## src/rtl/imem_arbiter_pkg.sv

```systemverilog
// rtl/imem_arbiter_pkg.sv - shared encodings and constants for the instruction memory arbiter
package imem_arbiter_pkg;

    typedef enum logic [1:0] {
        ST_BOOT  = 2'd0,
        ST_RUN   = 2'd1,
        ST_DRAIN = 2'd2
    } arb_state_e;

    typedef enum logic [1:0] {
        OWN_NONE   = 2'd0,
        OWN_FETCH  = 2'd1,
        OWN_LOADER = 2'd2
    } owner_e;

    localparam logic [31:0] NOP_INST = 32'h00000013;

endpackage

```

## src/rtl/imem_arb_starve_cnt.sv

```systemverilog
// rtl/imem_arb_starve_cnt.sv - saturating wait counter flagging a starved loader
module imem_arb_starve_cnt #(
    parameter int LIMIT = 4
) (
    input  logic clk,
    input  logic rst_n,
    input  logic inc,
    input  logic clr,
    output logic full
);

    localparam int W = (LIMIT < 1) ? 1 : $clog2(LIMIT + 1);

    logic [W-1:0] cnt_q;

    always_ff @(posedge clk or negedge rst_n) begin
        if (!rst_n) begin
            cnt_q <= '0;
        end else if (clr) begin
            cnt_q <= '0;
        end else if (inc && (cnt_q != W'(LIMIT))) begin
            cnt_q <= cnt_q + W'(1);
        end
    end

    assign full = (cnt_q == W'(LIMIT));

endmodule

```

## src/rtl/imem_arbiter.sv

```systemverilog
// rtl/imem_arbiter.sv - fetch/loader arbiter onto one memory port; IMEM_ARBITER_RANGE_CHECK_EN adds address range check
module imem_arbiter
    import imem_arbiter_pkg::*;
#(
    parameter int ADDR_WIDTH   = 32,
    parameter int INST_WIDTH   = 32,
    parameter int IMEM_DEPTH   = 1024,
    parameter int STARVE_LIMIT = 4
) (
    input  logic                  clk,
    input  logic                  rst_n,
    input  logic                  f_req,
    input  logic [ADDR_WIDTH-1:0] f_addr,
    output logic                  f_gnt,
    output logic                  f_rvalid,
    output logic [INST_WIDTH-1:0] f_rdata,
    input  logic                  l_req,
    input  logic                  l_we,
    input  logic [ADDR_WIDTH-1:0] l_addr,
    input  logic [INST_WIDTH-1:0] l_wdata,
    output logic                  l_gnt,
    output logic                  l_rvalid,
    output logic [INST_WIDTH-1:0] l_rdata,
    input  logic                  load_done,
    input  logic                  reload_req,
    output logic                  m_en,
    output logic                  m_we,
    output logic [ADDR_WIDTH-1:0] m_addr,
    output logic [INST_WIDTH-1:0] m_wdata,
    input  logic [INST_WIDTH-1:0] m_rdata,
    output logic [1:0]            state_o,
    output logic                  err
);

`ifdef IMEM_ARBITER_RANGE_CHECK_EN
    localparam bit RANGE_CHECK = 1'b1;
`else
    localparam bit RANGE_CHECK = 1'b0;
`endif

    arb_state_e state_q, state_d;
    owner_e     owner_q, owner_d;

    logic                  starve_full;
    logic                  any_gnt;
    logic                  sel_we;
    logic [ADDR_WIDTH-1:0] sel_addr;
    logic                  oor;
    logic [INST_WIDTH-1:0] rdata_src;

    always_comb begin
        state_d = state_q;
        f_gnt   = 1'b0;
        l_gnt   = 1'b0;
        case (state_q)
            ST_BOOT: begin
                l_gnt = l_req;
                if (load_done) state_d = ST_RUN;
            end
            ST_RUN: begin
                // a starved loader overrides fetch priority for exactly one grant
                if (starve_full && l_req) begin
                    l_gnt = 1'b1;
                end else begin
                    f_gnt = f_req;
                    l_gnt = l_req & ~f_req;
                end
                if (reload_req) state_d = ST_DRAIN;
            end
            ST_DRAIN: begin
                if (owner_q == OWN_NONE) state_d = ST_BOOT;
            end
            default: state_d = ST_BOOT;
        endcase
    end

    imem_arb_starve_cnt #(
        .LIMIT (STARVE_LIMIT)
    ) u_starve_cnt (
        .clk   (clk),
        .rst_n (rst_n),
        .inc   ((state_q == ST_RUN) && l_req && !l_gnt),
        .clr   ((state_q != ST_RUN) || l_gnt),
        .full  (starve_full)
    );

    assign any_gnt  = f_gnt | l_gnt;
    assign sel_we   = l_gnt & l_we;
    assign sel_addr = l_gnt ? l_addr : f_addr;
    assign oor      = RANGE_CHECK && any_gnt && (sel_addr >= ADDR_WIDTH'(IMEM_DEPTH));

    assign m_en    = any_gnt & ~oor;
    assign m_we    = sel_we & ~oor;
    assign m_addr  = sel_addr;
    assign m_wdata = l_gnt ? l_wdata : '0;

    always_comb begin
        owner_d = OWN_NONE;
        if (any_gnt && !sel_we) owner_d = f_gnt ? OWN_FETCH : OWN_LOADER;
    end

    always_ff @(posedge clk or negedge rst_n) begin
        if (!rst_n) begin
            state_q <= ST_BOOT;
            owner_q <= OWN_NONE;
        end else begin
            state_q <= state_d;
            owner_q <= owner_d;
        end
    end

`ifdef IMEM_ARBITER_RANGE_CHECK_EN
    logic err_q;
    logic nop_q;

    // rejected reads still complete, returning a NOP instead of memory data
    always_ff @(posedge clk or negedge rst_n) begin
        if (!rst_n) begin
            err_q <= 1'b0;
            nop_q <= 1'b0;
        end else begin
            err_q <= oor;
            nop_q <= oor & ~sel_we;
        end
    end

    assign err       = err_q;
    assign rdata_src = nop_q ? INST_WIDTH'(NOP_INST) : m_rdata;
`else
    assign err       = 1'b0;
    assign rdata_src = m_rdata;
`endif

    assign f_rvalid = (owner_q == OWN_FETCH);
    assign l_rvalid = (owner_q == OWN_LOADER);
    assign f_rdata  = f_rvalid ? rdata_src : '0;
    assign l_rdata  = l_rvalid ? rdata_src : '0;
    assign state_o  = state_q;

endmodule

```

## config.mk

```make
export PLATFORM = ihp-sg13g2
export DESIGN_NAME = imem_arbiter
export DESIGN_NICKNAME = d
export VERILOG_FILES = /design/src/rtl/imem_arbiter_pkg.sv /design/src/rtl/imem_arb_starve_cnt.sv /design/src/rtl/imem_arbiter.sv
export SDC_FILE = /design/constraint.sdc
export NUM_CORES = 1
export LEC_CHECK = 0
export BUFFER_PORTS_ARGS = -buffer_cell sg13g2_buf_2
export CORE_MARGIN = 17
export CORE_UTILIZATION = 30
export DETAILED_ROUTE_END_ITERATION = 16
export GPL_TIMING_DRIVEN = 0
export MAX_ROUTING_LAYER = Metal4
export PLACE_DENSITY = 0.83
export SLEW_MARGIN = 10
export SYNTH_ARGS = -nofsm -noshare
export SYNTH_HDL_FRONTEND = slang
export SYNTH_HIERARCHICAL = 1
export SYNTH_SLANG_ARGS = --single-unit
```

## constraint.sdc

```tcl
create_clock -name clk -period 1.3 [get_ports clk]
set_input_delay 0.065 -clock clk [delete_from_list [all_inputs] [get_ports clk]]
set_output_delay 0.065 -clock clk [all_outputs]
set_load 0.03 [all_outputs]
```

==> qor_table.md, run 1 <==
| Metric | This run | Unit |
| --- | --- | --- |
| Run status | finished, violations left | - |
| Violations in the final reports | setup timing | - |
| Area enclosed by the die boundary | 15200 | um^2 |
| Share of layout cells above drive strength 1 | 63.4 | % |
| Yosys top cell area share | 37.0 | % |
| CP top delay family | buffers and inverters | - |
| Dominant cell type by area after synthesis | sg13g2_and2_1 | - |
| Synth warn | 4 | - |
| TritonCTS clock tree | done | - |
| Most prevalent standard cell on the critical path | sg13g2_buf_16 | - |
| Max-slew headroom at the worst pin | 93.2 | % |
| Critical path capture point type | output pin | - |
| Worst VDD drop | 5.21 | mV |
| Time the final worst path needs with I/O delays and setup | 1.40 | ns |
| Total I/O pin count | 272 | - |
| Count of distinct cell types in the synthesized netlist | 23 | - |
| Netlist Area Pre-Place | 2400 | um^2 |
| Clock latency on the worst-skew pair | 0.17 | ns |
| Nature of the critical path startpoint | flop | - |
| Maximum level of the CTS H-tree | 1 | - |
| Total via count after detailed routing | 2500 | - |
| Endpoint of the worst hold-timing path | owner_q[1] | - |
| Worst setup skew after layout | 0.00805 | ns |
| Crit Path Category | reg -> out | - |
| Total routing resource utilization after global routing | 16.9 | % |
| Deepest clock path buffer count | 2 | - |
| Post-DR wirelength/cell | 32.9 | um |
| Unrepaired setup endpoints after global routing | yes | - |
| Number of buffers added to fix hold violations after cts | 0 | - |
| Hold Vio Cnt, Final | 0 | - |
| Hold crit path type | in -> reg | - |
| Number of sinks handled by clock tree synthesis | 7 | - |
| Core Box Area | 7720 | um^2 |
| Number of instances on the worst hold path | 2 | - |
| Iter 0 DRT Violations | 210 | - |
| Vias in the first global route | 2382 | - |
| End of the worst register-to-register path | u_starve_cnt/cnt_q[0] | - |
| Worst setup timing slack at the placement stage | -0.392 | ns |
| Area taken by multi-input logic gates | 1780 | um^2 |
| Worst Tran Pin Value | 0.170 | ns |
| Placed cell count | 469 | - |
| Synthesized area per cell | 12.9 | um^2 |
| Height of the chip | 123 | um |
| Max Cap Viol | 0 | - |
| Crit-path max FO | 8 | - |
| Most used cells in the layout excluding fill and tap cells | sg13g2_buf_2, sg13g2_and2_1, sg13g2_buf_8, sg13g2_buf_4, sg13g2_buf_1 | - |
| Pins over their fanout limit | 0 | - |
| Nets in the synthesized netlist | 321 | - |
| Register area share after synthesis | 14.3 | % |
| Cells after synthesis | 186 | - |
| Crit-path max cell delay | 0.20 | ns |
| Hold path start | l_we | - |
| Top achievable clock speed | 717 | MHz |
| First-pass GRT wire length | 20.1 | mm |
| Fraction of the cycle the final worst path needs | 107 | % |
| Cell with the biggest individual delay on the critical path | sg13g2_dfrbpq_2 | - |
| Clock slew at reported path FFs | 0.04 | ns |
| Root Buffer | sg13g2_buf_4 | - |
| Number of antenna-violating nets in the routed design | 0 | - |
| Synth-to-layout area growth | 156 | % |
| Final routed DRC violation total | 0 | - |
| Pin count of the biggest net entering global routing | 9 | - |
| Worst path buffer plus inverter count | 6 | - |
| Length in cells of the worst reg-to-reg path | 12 | - |
| Setup slack of the worst register-to-register path | 0.04 | ns |
| Worst Path Arrival | 1.33 | ns |
| Site row count | 23 | - |
| Detailed-placement wirelength estimate | 12.0 | mm |
| Post-synth top flop | sg13g2_dfrbpq_1 | - |
| Antenna violations before repair | 0 | - |
| Area occupied by registers | 347 | um^2 |
| Starting utilization of the core area | 31.1 | % |
| Total inserted antenna cells | 0 | - |
| Die Span X | 123 | um |
| Final worst setup slack | -0.0954 | ns |
| #FFs+latches synth | 7 | - |
| Post-layout nets | 630 | - |
| Cell area power density | 589 | nW/um^2 |
| Total detailed-routing wirelength | 16.3 | mm |
| Post-Route Hold Slack | 0.0305 | ns |
| Fillers | 298 | - |
| Leakage power summed over all cells | 191 | nW |
| Req. time, crit path | 1.24 | ns |
| Cells along the critical path | nand2b_1, nor2_2, nand3b_1, nand2_2, inv_4, buf_16, buf_16, buf_16, buf_16, mux2_1, buf_4 | - |
| Number of tapcells | 0 | - |
| Number of iterations in the first detailed-routing pass | 4 | - |
| Most frequent standard cell in the layout excluding fill and tap cells | sg13g2_buf_2 | - |
| Start of the worst register-to-register path | u_starve_cnt/cnt_q[1] | - |
| Post-detailed-route via-to-cell ratio | 5.06 | - |
| Number of pins exceeding their max-slew limit in the final report | 0 | - |
| CTS Buf Count | 3 | - |
| Main area contributors after synthesis | sg13g2_and2_1, sg13g2_mux2_1, sg13g2_dfrbpq_1, sg13g2_mux2_2, sg13g2_buf_8 | - |
| Weighted congestion at the end of routability-driven global placement | 0.792 | - |
| Residual overflow from global routing | 0 | - |
| Final setup vio count | 56 | - |
| Number of non-filler instances in the completed layout | 494 | - |
| Setup total negative slack | -1.53 | ns |
| Port buffer count | 270 | - |
[per-stage QoR]
stage / utilization, % / power, mW / area, um^2
floorplan: - / 1.85 / 2400
global route: 79.8 / 3.77 / 6160
global placement: 62.8 / 2.59 / 4850
CTS: 74.9 / 3.31 / 5790
detailed placement: 64.1 / 2.67 / 4950
finish: 79.8 / 3.63 / 6160
[routing by layer]
| layer | vias to the layer above | routed length, um | GRT usage (%) | part of all wire, % |
|---|---|---|---|---|
| Metal5 | - | 0 | - | 0 |
| Metal4 | 0 | 674 | 0 | 4.1 |
| Metal3 | 95 | 6560 | 17.7 | 40 |
| Metal2 | 1199 | 9040 | 32.9 | 56 |
| Metal1 | 1206 | - | - | - |
[repair_timing]
action	in CTS	in global routing
pin swaps	11	18
endpoints found under the hold margin	0	0
gates resized for setup	88	48
setup endpoints to repair	60	67
setup buffers	23	4
[Yosys cell counts, types with 2 or more instances]
cell type        number
sg13g2_buf_1          8
sg13g2_mux2_1        26
sg13g2_nor2_1         4
sg13g2_mux2_2         6
sg13g2_a21oi_1        3
sg13g2_buf_8          5
sg13g2_dfrbpq_1       7
sg13g2_nand2b_1       4
sg13g2_xor2_1         2
sg13g2_nor2b_1        5
sg13g2_buf_16         2
sg13g2_nand3b_1       2
sg13g2_nand2_1        5
sg13g2_and2_1        98
[sequential cells by signal (all words and copies together), names as in the netlist]
register / flops
owner_q: 2
u_starve_cnt/cnt_q: 3
state_o: 2
[layout make-up]
type | instances | share of cell area [%]
clock inverters | 1 | 0.0884
tie cells | 1 | 0.118
repair buffers | 304 | 59.2
multi-input cells | 160 | 28.8
clock buffers | 3 | 0.707
flip-flops and latches | 7 | 5.63
plain buffers | 16 | 5.19
inverters | 2 | 0.265
[worst max path at each step]
| stage | start | endpoint | slack (ns) | cells past startpoint |
|---|---|---|---|---|
| 4_1_cts | u_starve_cnt/cnt_q[1] | m_addr[27] | -0.06 | 11 |
| 3_5_place_dp | u_starve_cnt/cnt_q[1] | m_addr[27] | -0.39 | 11 |
| 2_1_floorplan | u_starve_cnt/cnt_q[1] | m_addr[25] | 0.29 | 8 |
| 6_report | u_starve_cnt/cnt_q[2] | m_addr[30] | -0.1 | 11 |
| 3_3_place_gp | u_starve_cnt/cnt_q[1] | m_addr[25] | 0.17 | 9 |
| 5_1_grt | u_starve_cnt/cnt_q[2] | m_addr[27] | -0.16 | 11 |
[power breakdown]
part	internal, mW	switching, mW
sequential	0.353	0.0405
combinational	1.64	1.44
clock	0.0867	0.0584
total	2.08	1.54
[logic make-up after synthesis]
kind of cell,after synthesis,share of synthesized area (%)
AO/OA/AOI/OAI,4,1.51
XOR/XNOR,2,1.21
buffers and inverters,18,12.2
flip-flops,7,14.3
multiplexers,32,24.6
other,1,0.302
AND/OR/NAND/NOR,122,45.9
(Power assumes the default switching activity.)
==> run 2, diff against run 1 <==
--- a/config.mk
+++ b/config.mk
@@ -6,12 +6,14 @@
 export NUM_CORES = 1
 export LEC_CHECK = 0
 export BUFFER_PORTS_ARGS = -buffer_cell sg13g2_buf_2
+export CELL_PAD_IN_SITES_DETAIL_PLACEMENT = 1
+export CELL_PAD_IN_SITES_GLOBAL_PLACEMENT = 2
 export CORE_MARGIN = 17
-export CORE_UTILIZATION = 30
+export CORE_UTILIZATION = 12
 export DETAILED_ROUTE_END_ITERATION = 16
 export GPL_TIMING_DRIVEN = 0
 export MAX_ROUTING_LAYER = Metal4
-export PLACE_DENSITY = 0.83
+export PLACE_DENSITY_LB_ADDON = 0.1
 export SLEW_MARGIN = 10
 export SYNTH_ARGS = -nofsm -noshare
 export SYNTH_HDL_FRONTEND = slang
==> run 2 against run 1 <==
Effect of this change: the flow still finishes with violations (setup timing); cell area down 2.2%; sequential share of layout area grew 0.13 points; non-clock buffer count shrank 6; sequential power about the same; die area rose by 100%; clock power grew 59%; combinational power down 5%; worst hold slack improved by 0.048 ns; critical endpoint unchanged; clock-buffer cell count did not move; critical path depth did not move; clock skew is 0.0078 ns lower; via count fell by 13%.
==> qor_table.md, run 2 (synthesized netlist as in run 1, its figures left out) <==
| Metric | This run | Unit | Change |
| --- | --- | --- | --- |
| Run status | finished, violations left | - |  |
| Violations in the final reports | setup timing | - |  |
| Total I/O pin count | 272 | - | unchanged |
| Hold Vio Cnt, Final | 0 | - | unchanged |
| Req. time, crit path | 1.24 | ns | about the same |
| Clock latency on the worst-skew pair | 0.12 | ns | -0.05 ns |
| Cell area after layout | 6020 | um^2 | -2.2% |
| Post-layout nets | 624 | - | -0.95% |
| Max Cap Viol | 0 | - | unchanged |
| Post-DR wirelength/cell | 31.2 | um | -5.3% |
| Port buffer count | 270 | - | unchanged |
| Number of buffers added to fix hold violations after cts | 0 | - | unchanged |
| Clock slew at reported path FFs | 0.02 | ns | -0.02 ns |
| Most frequent standard cell in the layout excluding fill and tap cells | sg13g2_buf_2 | - |  |
| Vias in the first global route | 2484 | - | +4.3% |
| Final routed DRC violation total | 0 | - | unchanged |
| Number of sinks handled by clock tree synthesis | 7 | - | unchanged |
| Number of iterations in the first detailed-routing pass | 3 | - | -1 |
| Post-detailed-route via-to-cell ratio | 4.46 | - | -12% |
| Root Buffer | sg13g2_buf_8 | - |  |
| Flip-flop count of the largest register, all copies and words added | 3 | - | unchanged |
| Number of non-filler instances in the completed layout | 488 | - | -1.2% |
| Setup total negative slack | -0.0603 | ns | +1.47 ns |
| Crit Path Category | reg -> out | - |  |
| Most used cells in the layout excluding fill and tap cells | sg13g2_buf_2, sg13g2_and2_1, sg13g2_buf_8, sg13g2_mux2_1, sg13g2_buf_4 | - |  |
| Final worst setup slack | -0.0232 | ns | +0.0723 ns |
| Total inserted antenna cells | 0 | - | unchanged |
| Unrepaired setup endpoints after global routing | yes | - |  |
| Number of tapcells | 0 | - | unchanged |
| Area enclosed by the die boundary | 30800 | um^2 | +100% |
| CTS Buf Count | 3 | - | unchanged |
| Residual overflow from global routing | 0 | - | unchanged |
| Weighted congestion at the end of routability-driven global placement | 0.769 | - | -2.9% |
| Leakage power summed over all cells | 846 | nW | +340% |
| Site row count | 36 | - | +57% |
| Placed cell count | 469 | - | unchanged |
| Number of pins exceeding their max-slew limit in the final report | 0 | - | unchanged |
| Synth-to-layout area growth | 151 | % |  |
| Time the final worst path needs with I/O delays and setup | 1.32 | ns | -0.0723 ns |
| Cell area power density | 593 | nW/um^2 | +0.71% |
| TritonCTS clock tree | done | - |  |
| Total detailed-routing wirelength | 15.2 | mm | -6.4% |
| Final core occ | 31.4 | % | -48 points |
| Crit-path max FO | 8 | - | unchanged |
| Fraction of the cycle the final worst path needs | 102 | % | -5.6 points |
| Total via count after detailed routing | 2176 | - | -13% |
| Pins over their fanout limit | 0 | - | unchanged |
| Top reg by flops | u_starve_cnt/cnt_q | - |  |
| Detailed-placement wirelength estimate | 13.8 | mm | +15% |
| Pin count of the biggest net entering global routing | 9 | - | unchanged |
| Nature of the critical path startpoint | flop | - |  |
| Core Box Area | 19200 | um^2 | +150% |
| Top achievable clock speed | 756 | MHz | +5.5% |
| Hold crit path type | in -> reg | - |  |
| Maximum level of the CTS H-tree | 1 | - | unchanged |
| Final setup vio count | 5 | - | -91% |
| Antenna violations before repair | 0 | - | unchanged |
| Worst Path Arrival | 1.26 | ns | -0.07 ns |
| Fillers | 1464 | - | +390% |
| Iter 0 DRT Violations | 69 | - | -67% |
| Number of antenna-violating nets in the routed design | 0 | - | unchanged |
| Die Span X | 175 | um | +42% |
| Starting utilization of the core area | 12.5 | % | -19 points |
| Worst setup skew after layout | 0.000216 | ns | -0.00783 ns |
| Max-slew headroom at the worst pin | 93.4 | % | +0.17 points |
| First-pass GRT wire length | 21.3 | mm | +6.1% |
| Share of layout cells above drive strength 1 | 63.5 | % | +0.16 points |
| Tot Pwr | 3.57 | mW | -1.5% |
| Critical path capture point type | output pin | - |  |
| Area after detailed placement | 4950 | um^2 | unchanged |
| Worst Tran Pin Value | 0.166 | ns | -0.00416 ns |
| Deepest clock path buffer count | 2 | - | unchanged |
| Total routing resource utilization after global routing | 8.67 | % | -8.3 points |
| Worst VDD drop | 4.09 | mV | -22% |
| Height of the chip | 175 | um | +42% |
-- run 2: worst max-delay path, stage by stage (launching register included) --
cell	delay [ns]
sg13g2_dfrbpq_2	0.18
sg13g2_nand2b_2	0.11
sg13g2_nor2_2	0.06
sg13g2_nand3b_1	0.10
sg13g2_nand2_2	0.10
sg13g2_inv_4	0.05
sg13g2_buf_16	0.07
sg13g2_buf_16	0.07
sg13g2_buf_16	0.07
sg13g2_buf_16	0.07
sg13g2_mux2_1	0.17
sg13g2_buf_8	0.09
-- run 2: timing repair --
action | CTS | global route
endpoints found under the setup margin | 60 | 70
gates resized for setup | 112 | 17
hold endpoints to repair | 0 | 0
pin swaps | 12 | 17
setup buffers | 15 | 5
-- run 2: area by class of cell --
cell class	count	area (um^2)	share of cell area [%]
clock buffer	3	70.8	1.17
inverter	2	16.3	0.271
multi-input combinational	160	1780	29.5
tie	1	7.26	0.120
buffer	14	229	3.80
clock inverter	1	5.44	0.0904
timing repair buffer	300	3570	59.3
sequential	7	347	5.75
-- run 2: layer usage --
layer	part of all wire (%)	routed length (um)	track usage, %	up-vias
Metal2	55	8350	15.7	983
Metal1	-	-	-	1191
Metal5	0	0	-	-
Metal4	0.18	27	0	0
Metal3	45	6850	9.93	2
-- run 2: final timing paths --
path,startpoint,endpoint,slack (ns),cells past startpoint
worst max-delay path,u_starve_cnt/cnt_q[1],m_addr[30],-0.02,11
worst min-delay path,l_we,owner_q[1],0.08,2
worst max register to register,u_starve_cnt/cnt_q[1],u_starve_cnt/cnt_q[2],0.06,11
worst min register to register,u_starve_cnt/cnt_q[2],u_starve_cnt/cnt_q[2],0.34,2
max in group asynchronous,rst_n,owner_q[1],1.09,1
min in group asynchronous,rst_n,u_starve_cnt/cnt_q[2],0.19,1
-- run 2: stage by stage --
step	hold slack (ns)	worst slack, ns
floorplan	0.121	0.288
global placement	0.194	0.119
detailed placement	0.206	-0.451
CTS	0.0777	-0.0607
global route	0.0824	-0.104
finish	0.0788	-0.0232
-- run 2: power breakdown --
part | internal, mW | switching (mW)
Sequential | 0.354 | 0.0401
Clock | 0.171 | 0.0588
Combinational | 1.57 | 1.38
Total | 2.09 | 1.48
==> run 3, diff against run 2 <==
--- a/config.mk
+++ b/config.mk
@@ -5,6 +5,7 @@
 export SDC_FILE = /design/constraint.sdc
 export NUM_CORES = 1
 export LEC_CHECK = 0
+export ABC_AREA = 1
 export BUFFER_PORTS_ARGS = -buffer_cell sg13g2_buf_2
 export CELL_PAD_IN_SITES_DETAIL_PLACEMENT = 1
 export CELL_PAD_IN_SITES_GLOBAL_PLACEMENT = 2
==> run 3 against run 2 <==
Effect of this change: the flow now finishes without violations; non-clock buffer count up 13; register-to-register slack better by 0.04 ns; global-route usage up 0.63 points; critical path depth unchanged; clock power about the same; first-iteration DRC count up 65%; critical endpoint is now m_wdata[22]; synthesized cell count up 60%; wire length up 12%; die area up 5.8%; utilization down 4.6 points.
==> qor_table.md, run 3 <==
| Metric | This run | Unit | Change |
| --- | --- | --- | --- |
| Run status | finished clean | - |  |
| Hold Vio Cnt, Final | 0 | - | unchanged |
| Nature of the critical path startpoint | flop | - |  |
| First-pass GRT wire length | 24.3 | mm | +14% |
| Root Buffer | sg13g2_buf_8 | - |  |
| Most utilized layer in the global route result | Metal2 | - |  |
| Count of distinct cell types in the synthesized netlist | 17 | - | -26% |
| Number of buffers added to fix hold violations after cts | 0 | - | unchanged |
| Hold crit path type | in -> reg | - |  |
| Antenna violations before repair | 0 | - | unchanged |
| Fraction of Metal3 tracks used by global routing | 11.2 | % | +1.3 points |
| Nets in the synthesized netlist | 433 | - | +35% |
| Tot Pwr | 3.15 | mW | -12% |
| Share of layout cells above drive strength 1 | 53.0 | % | -10 points |
| Post-layout nets | 743 | - | +19% |
| Register area share after synthesis | 13.3 | % | -0.96 points |
| Worst setup skew after layout | 0.000826 | ns | +0.000610 ns |
| Post-detailed-route via-to-cell ratio | 4.40 | - | -1.2% |
| Worst Tran Pin Value | 0.172 | ns | +0.00610 ns |
| Cell area power density | 562 | nW/um^2 | -5.2% |
| Max Cap Viol | 0 | - | unchanged |
| Time the final worst path needs with I/O delays and setup | 1.24 | ns | -0.0809 ns |
| Total inserted antenna cells | 0 | - | unchanged |
| Cells after synthesis | 298 | - | +60% |
| Final routed DRC violation total | 0 | - | unchanged |
| Number of sinks handled by clock tree synthesis | 7 | - | unchanged |
| Leakage power summed over all cells | 934 | nW | +10% |
| Dominant cell type by area after synthesis | sg13g2_nand2_1 | - |  |
| Number of iterations in the first detailed-routing pass | 4 | - | +1 |
| Simple logic cell fraction of the synthesized area | 68.4 | % | +23 points |
| Pins over their fanout limit | 0 | - | unchanged |
| Synth warn | 4 | - | unchanged |
| Total routing resource utilization after global routing | 9.30 | % | +0.63 points |
| Compound-gate portion of the synthesized area | 1.41 | % | -0.10 points |
| Core Box Area | 21000 | um^2 | +9.1% |
| Critical path capture point type | output pin | - |  |
| Crit-path max FO | 8 | - | unchanged |
| Share of cell area taken by muxes after synthesis | 0 | % | -25 points |
| Most repeated cell in the gate-level netlist after synthesis | sg13g2_nand2_1 | - |  |
| Total detailed-routing wirelength | 17.1 | mm | +12% |
| Total I/O pin count | 272 | - | unchanged |
| Fraction of Metal4 tracks used by global routing | 0 | % | unchanged |
| Vias in the first global route | 3015 | - | +21% |
| Netlist Area Pre-Place | 2570 | um^2 | +7.2% |
| Top achievable clock speed | 805 | MHz | +6.5% |
| Top reg by flops | u_starve_cnt/cnt_q | - |  |
| Number of instances on the worst hold path | 2 | - | unchanged |
| Iter 0 DRT Violations | 114 | - | +65% |
| Main combinational cell family by area after synthesis | simple AND/OR/NAND/NOR gates | - |  |
| Area enclosed by the die boundary | 32600 | um^2 | +5.8% |
| Height of the chip | 180 | um | +2.8% |
| #FFs+latches synth | 7 | - | unchanged |
| Total via count after detailed routing | 2673 | - | +23% |
| Number of pins exceeding their max-slew limit in the final report | 0 | - | unchanged |
| Worst VDD drop | 4.95 | mV | +21% |
| Residual overflow from global routing | 0 | - | unchanged |
| Number of tapcells | 0 | - | unchanged |
| Final core occ | 26.7 | % | -4.6 points |
| Synth-to-layout area growth | 118 | % |  |
| Most used cells in the layout excluding fill and tap cells | sg13g2_buf_2, sg13g2_nor2_1, sg13g2_nand2_1, sg13g2_inv_1 | - |  |
| Most used standard cells in the synthesized netlist | sg13g2_nand2_1, sg13g2_nor2_1, sg13g2_inv_1 | - |  |
| Most frequent standard cell in the layout excluding fill and tap cells | sg13g2_buf_2 | - |  |
| Synthesized area per cell | 8.64 | um^2 | -33% |
| Worst Path Arrival | 1.18 | ns | -0.08 ns |
| Max-slew headroom at the worst pin | 93.1 | % | -0.24 points |
| Maximum level of the CTS H-tree | 1 | - | unchanged |
| Final setup vio count | 0 | - | -5 |
| Pin count of the biggest net entering global routing | 9 | - | unchanged |
| Starting utilization of the core area | 12.3 | % | -0.23 points |
| Detailed-placement wirelength estimate | 15.5 | mm | +13% |
| Main area contributors after synthesis | sg13g2_nand2_1, sg13g2_nor2_1, sg13g2_dfrbpq_1, sg13g2_nand3_1, sg13g2_nor2b_1 | - |  |
| Weighted congestion at the end of routability-driven global placement | 0.766 | - | -0.27% |
| Fraction of the cycle the final worst path needs | 95.6 | % | -6.2 points |
| Crit Path Category | reg -> out | - |  |
| Unrepaired setup endpoints after global routing | yes | - |  |
| Clock slew at reported path FFs | 0.02 | ns | about the same |
| Port buffer count | 270 | - | unchanged |
| Post-DR wirelength/cell | 28.2 | um | -9.7% |
| Share of the synthesized netlist area taken by xor and xnor gates | 0 | % | -1.2 points |
| CTS Buf Count | 3 | - | unchanged |
| GR Metal2 Demand/Resource | 16.1 | % | +0.43 points |
| Deepest clock path buffer count | 2 | - | unchanged |
| TritonCTS clock tree | done | - |  |
| Setup total negative slack | 0 | ns | +0.0603 ns |
| Req. time, crit path | 1.24 | ns | about the same |
| Die Span X | 180 | um | +2.8% |
| Length in cells of the worst reg-to-reg path | 14 | - | +3 |
| Number of antenna-violating nets in the routed design | 0 | - | unchanged |
| Flip-flop count of the largest register, all copies and words added | 3 | - | unchanged |
| Post-synth top flop | sg13g2_dfrbpq_1 | - |  |
| Yosys top cell area share | 20.0 | % | -17 points |
| Site row count | 38 | - | +5.6% |
| Clock latency on the worst-skew pair | 0.12 | ns | about the same |
## run 3: cell types whose count changed after synthesis, sizes merged, moves of 4 or more
cell / before / now
and2: 98 / 0
buf: 16 / 22
inv: 2 / 44
mux2: 32 / 0
nand2: 6 / 75
nand2b: 4 / 0
nand3: 1 / 36
nor2: 4 / 70
nor2b: 6 / 36
## run 3: critical path, cell delays in order (launching register included)
cell and delay, ns:
sg13g2_dfrbpq_2 0.19, sg13g2_nor3_2 0.10, sg13g2_inv_1 0.04, sg13g2_nand3_1 0.04, sg13g2_buf_4 0.11, sg13g2_nand2_2 0.05
sg13g2_buf_4 0.08, sg13g2_buf_8 0.08, sg13g2_buf_4 0.08, sg13g2_buf_8 0.09, sg13g2_nor2b_1 0.06, sg13g2_buf_2 0.12
## run 3: cells by family (layout without fill, tap and decap cells)
family	Yosys count	in the layout
buffers and inverters	66	375
DFF	7	7
and+or+nand+nor	220	220
AOI/OAI and AO/OA	4	4
other	1	1
## run 3: final timing paths
check	start	end	slack, ns
min reg2reg	state_o[1]	state_o[1]	0.32
max	u_starve_cnt/cnt_q[0]	m_wdata[22]	0.06
min in group asynchronous	rst_n	u_starve_cnt/cnt_q[2]	0.19
min	l_we	owner_q[1]	0.08
max in group asynchronous	rst_n	owner_q[1]	1.09
max reg2reg	u_starve_cnt/cnt_q[2]	u_starve_cnt/cnt_q[0]	0.10
## run 3: what timing repair did
| action | in CTS | in global routing |
|---|---|---|
| pin swaps | 1 | 5 |
| resized for setup | 35 | 26 |
| setup buffers | 11 | 6 |
| endpoints found under the setup margin | 65 | 57 |
## run 3: area by class of cell
class                      instances  area, um^2
timing repair buffer             305        2860
sequential                         7         350
inverter                          44         243
tie                                1        7.26
multi-input combinational        224        1860
clock buffer                       3        70.8
clock inverter                     1        5.44
fill                            1740       15400
buffer                            22         203
## run 3: through the flow
step / hold WS, ns / cell area [um^2] / std cells / setup WS (ns)
2_1_floorplan: 0.121 / 2570 / 298 / 0.160
3_3_place_gp: 0.218 / 5020 / 568 / -0.0697
3_5_place_dp: 0.219 / 5160 / 587 / -0.453
4_1_cts: 0.0921 / 5460 / 602 / -0.00147
5_1_grt: 0.0951 / 5600 / 607 / -0.0190
6_report: 0.0848 / 5600 / 607 / 0.0577
## run 3: power by group
part | total [mW] | internal [mW] | switching (mW)
combinational | 2.53 | 0.941 | 1.59
sequential | 0.387 | 0.357 | 0.0305
clock | 0.230 | 0.171 | 0.0581
total | 3.15 | 1.47 | 1.68
## run 3: per-layer routing
metal,vias to the layer above,routed length [um],part of all wire [%]
Metal4,0,0,0
Metal5,-,0,0
Metal3,0,7990,47
Metal2,1176,9100,53
Metal1,1497,-,-
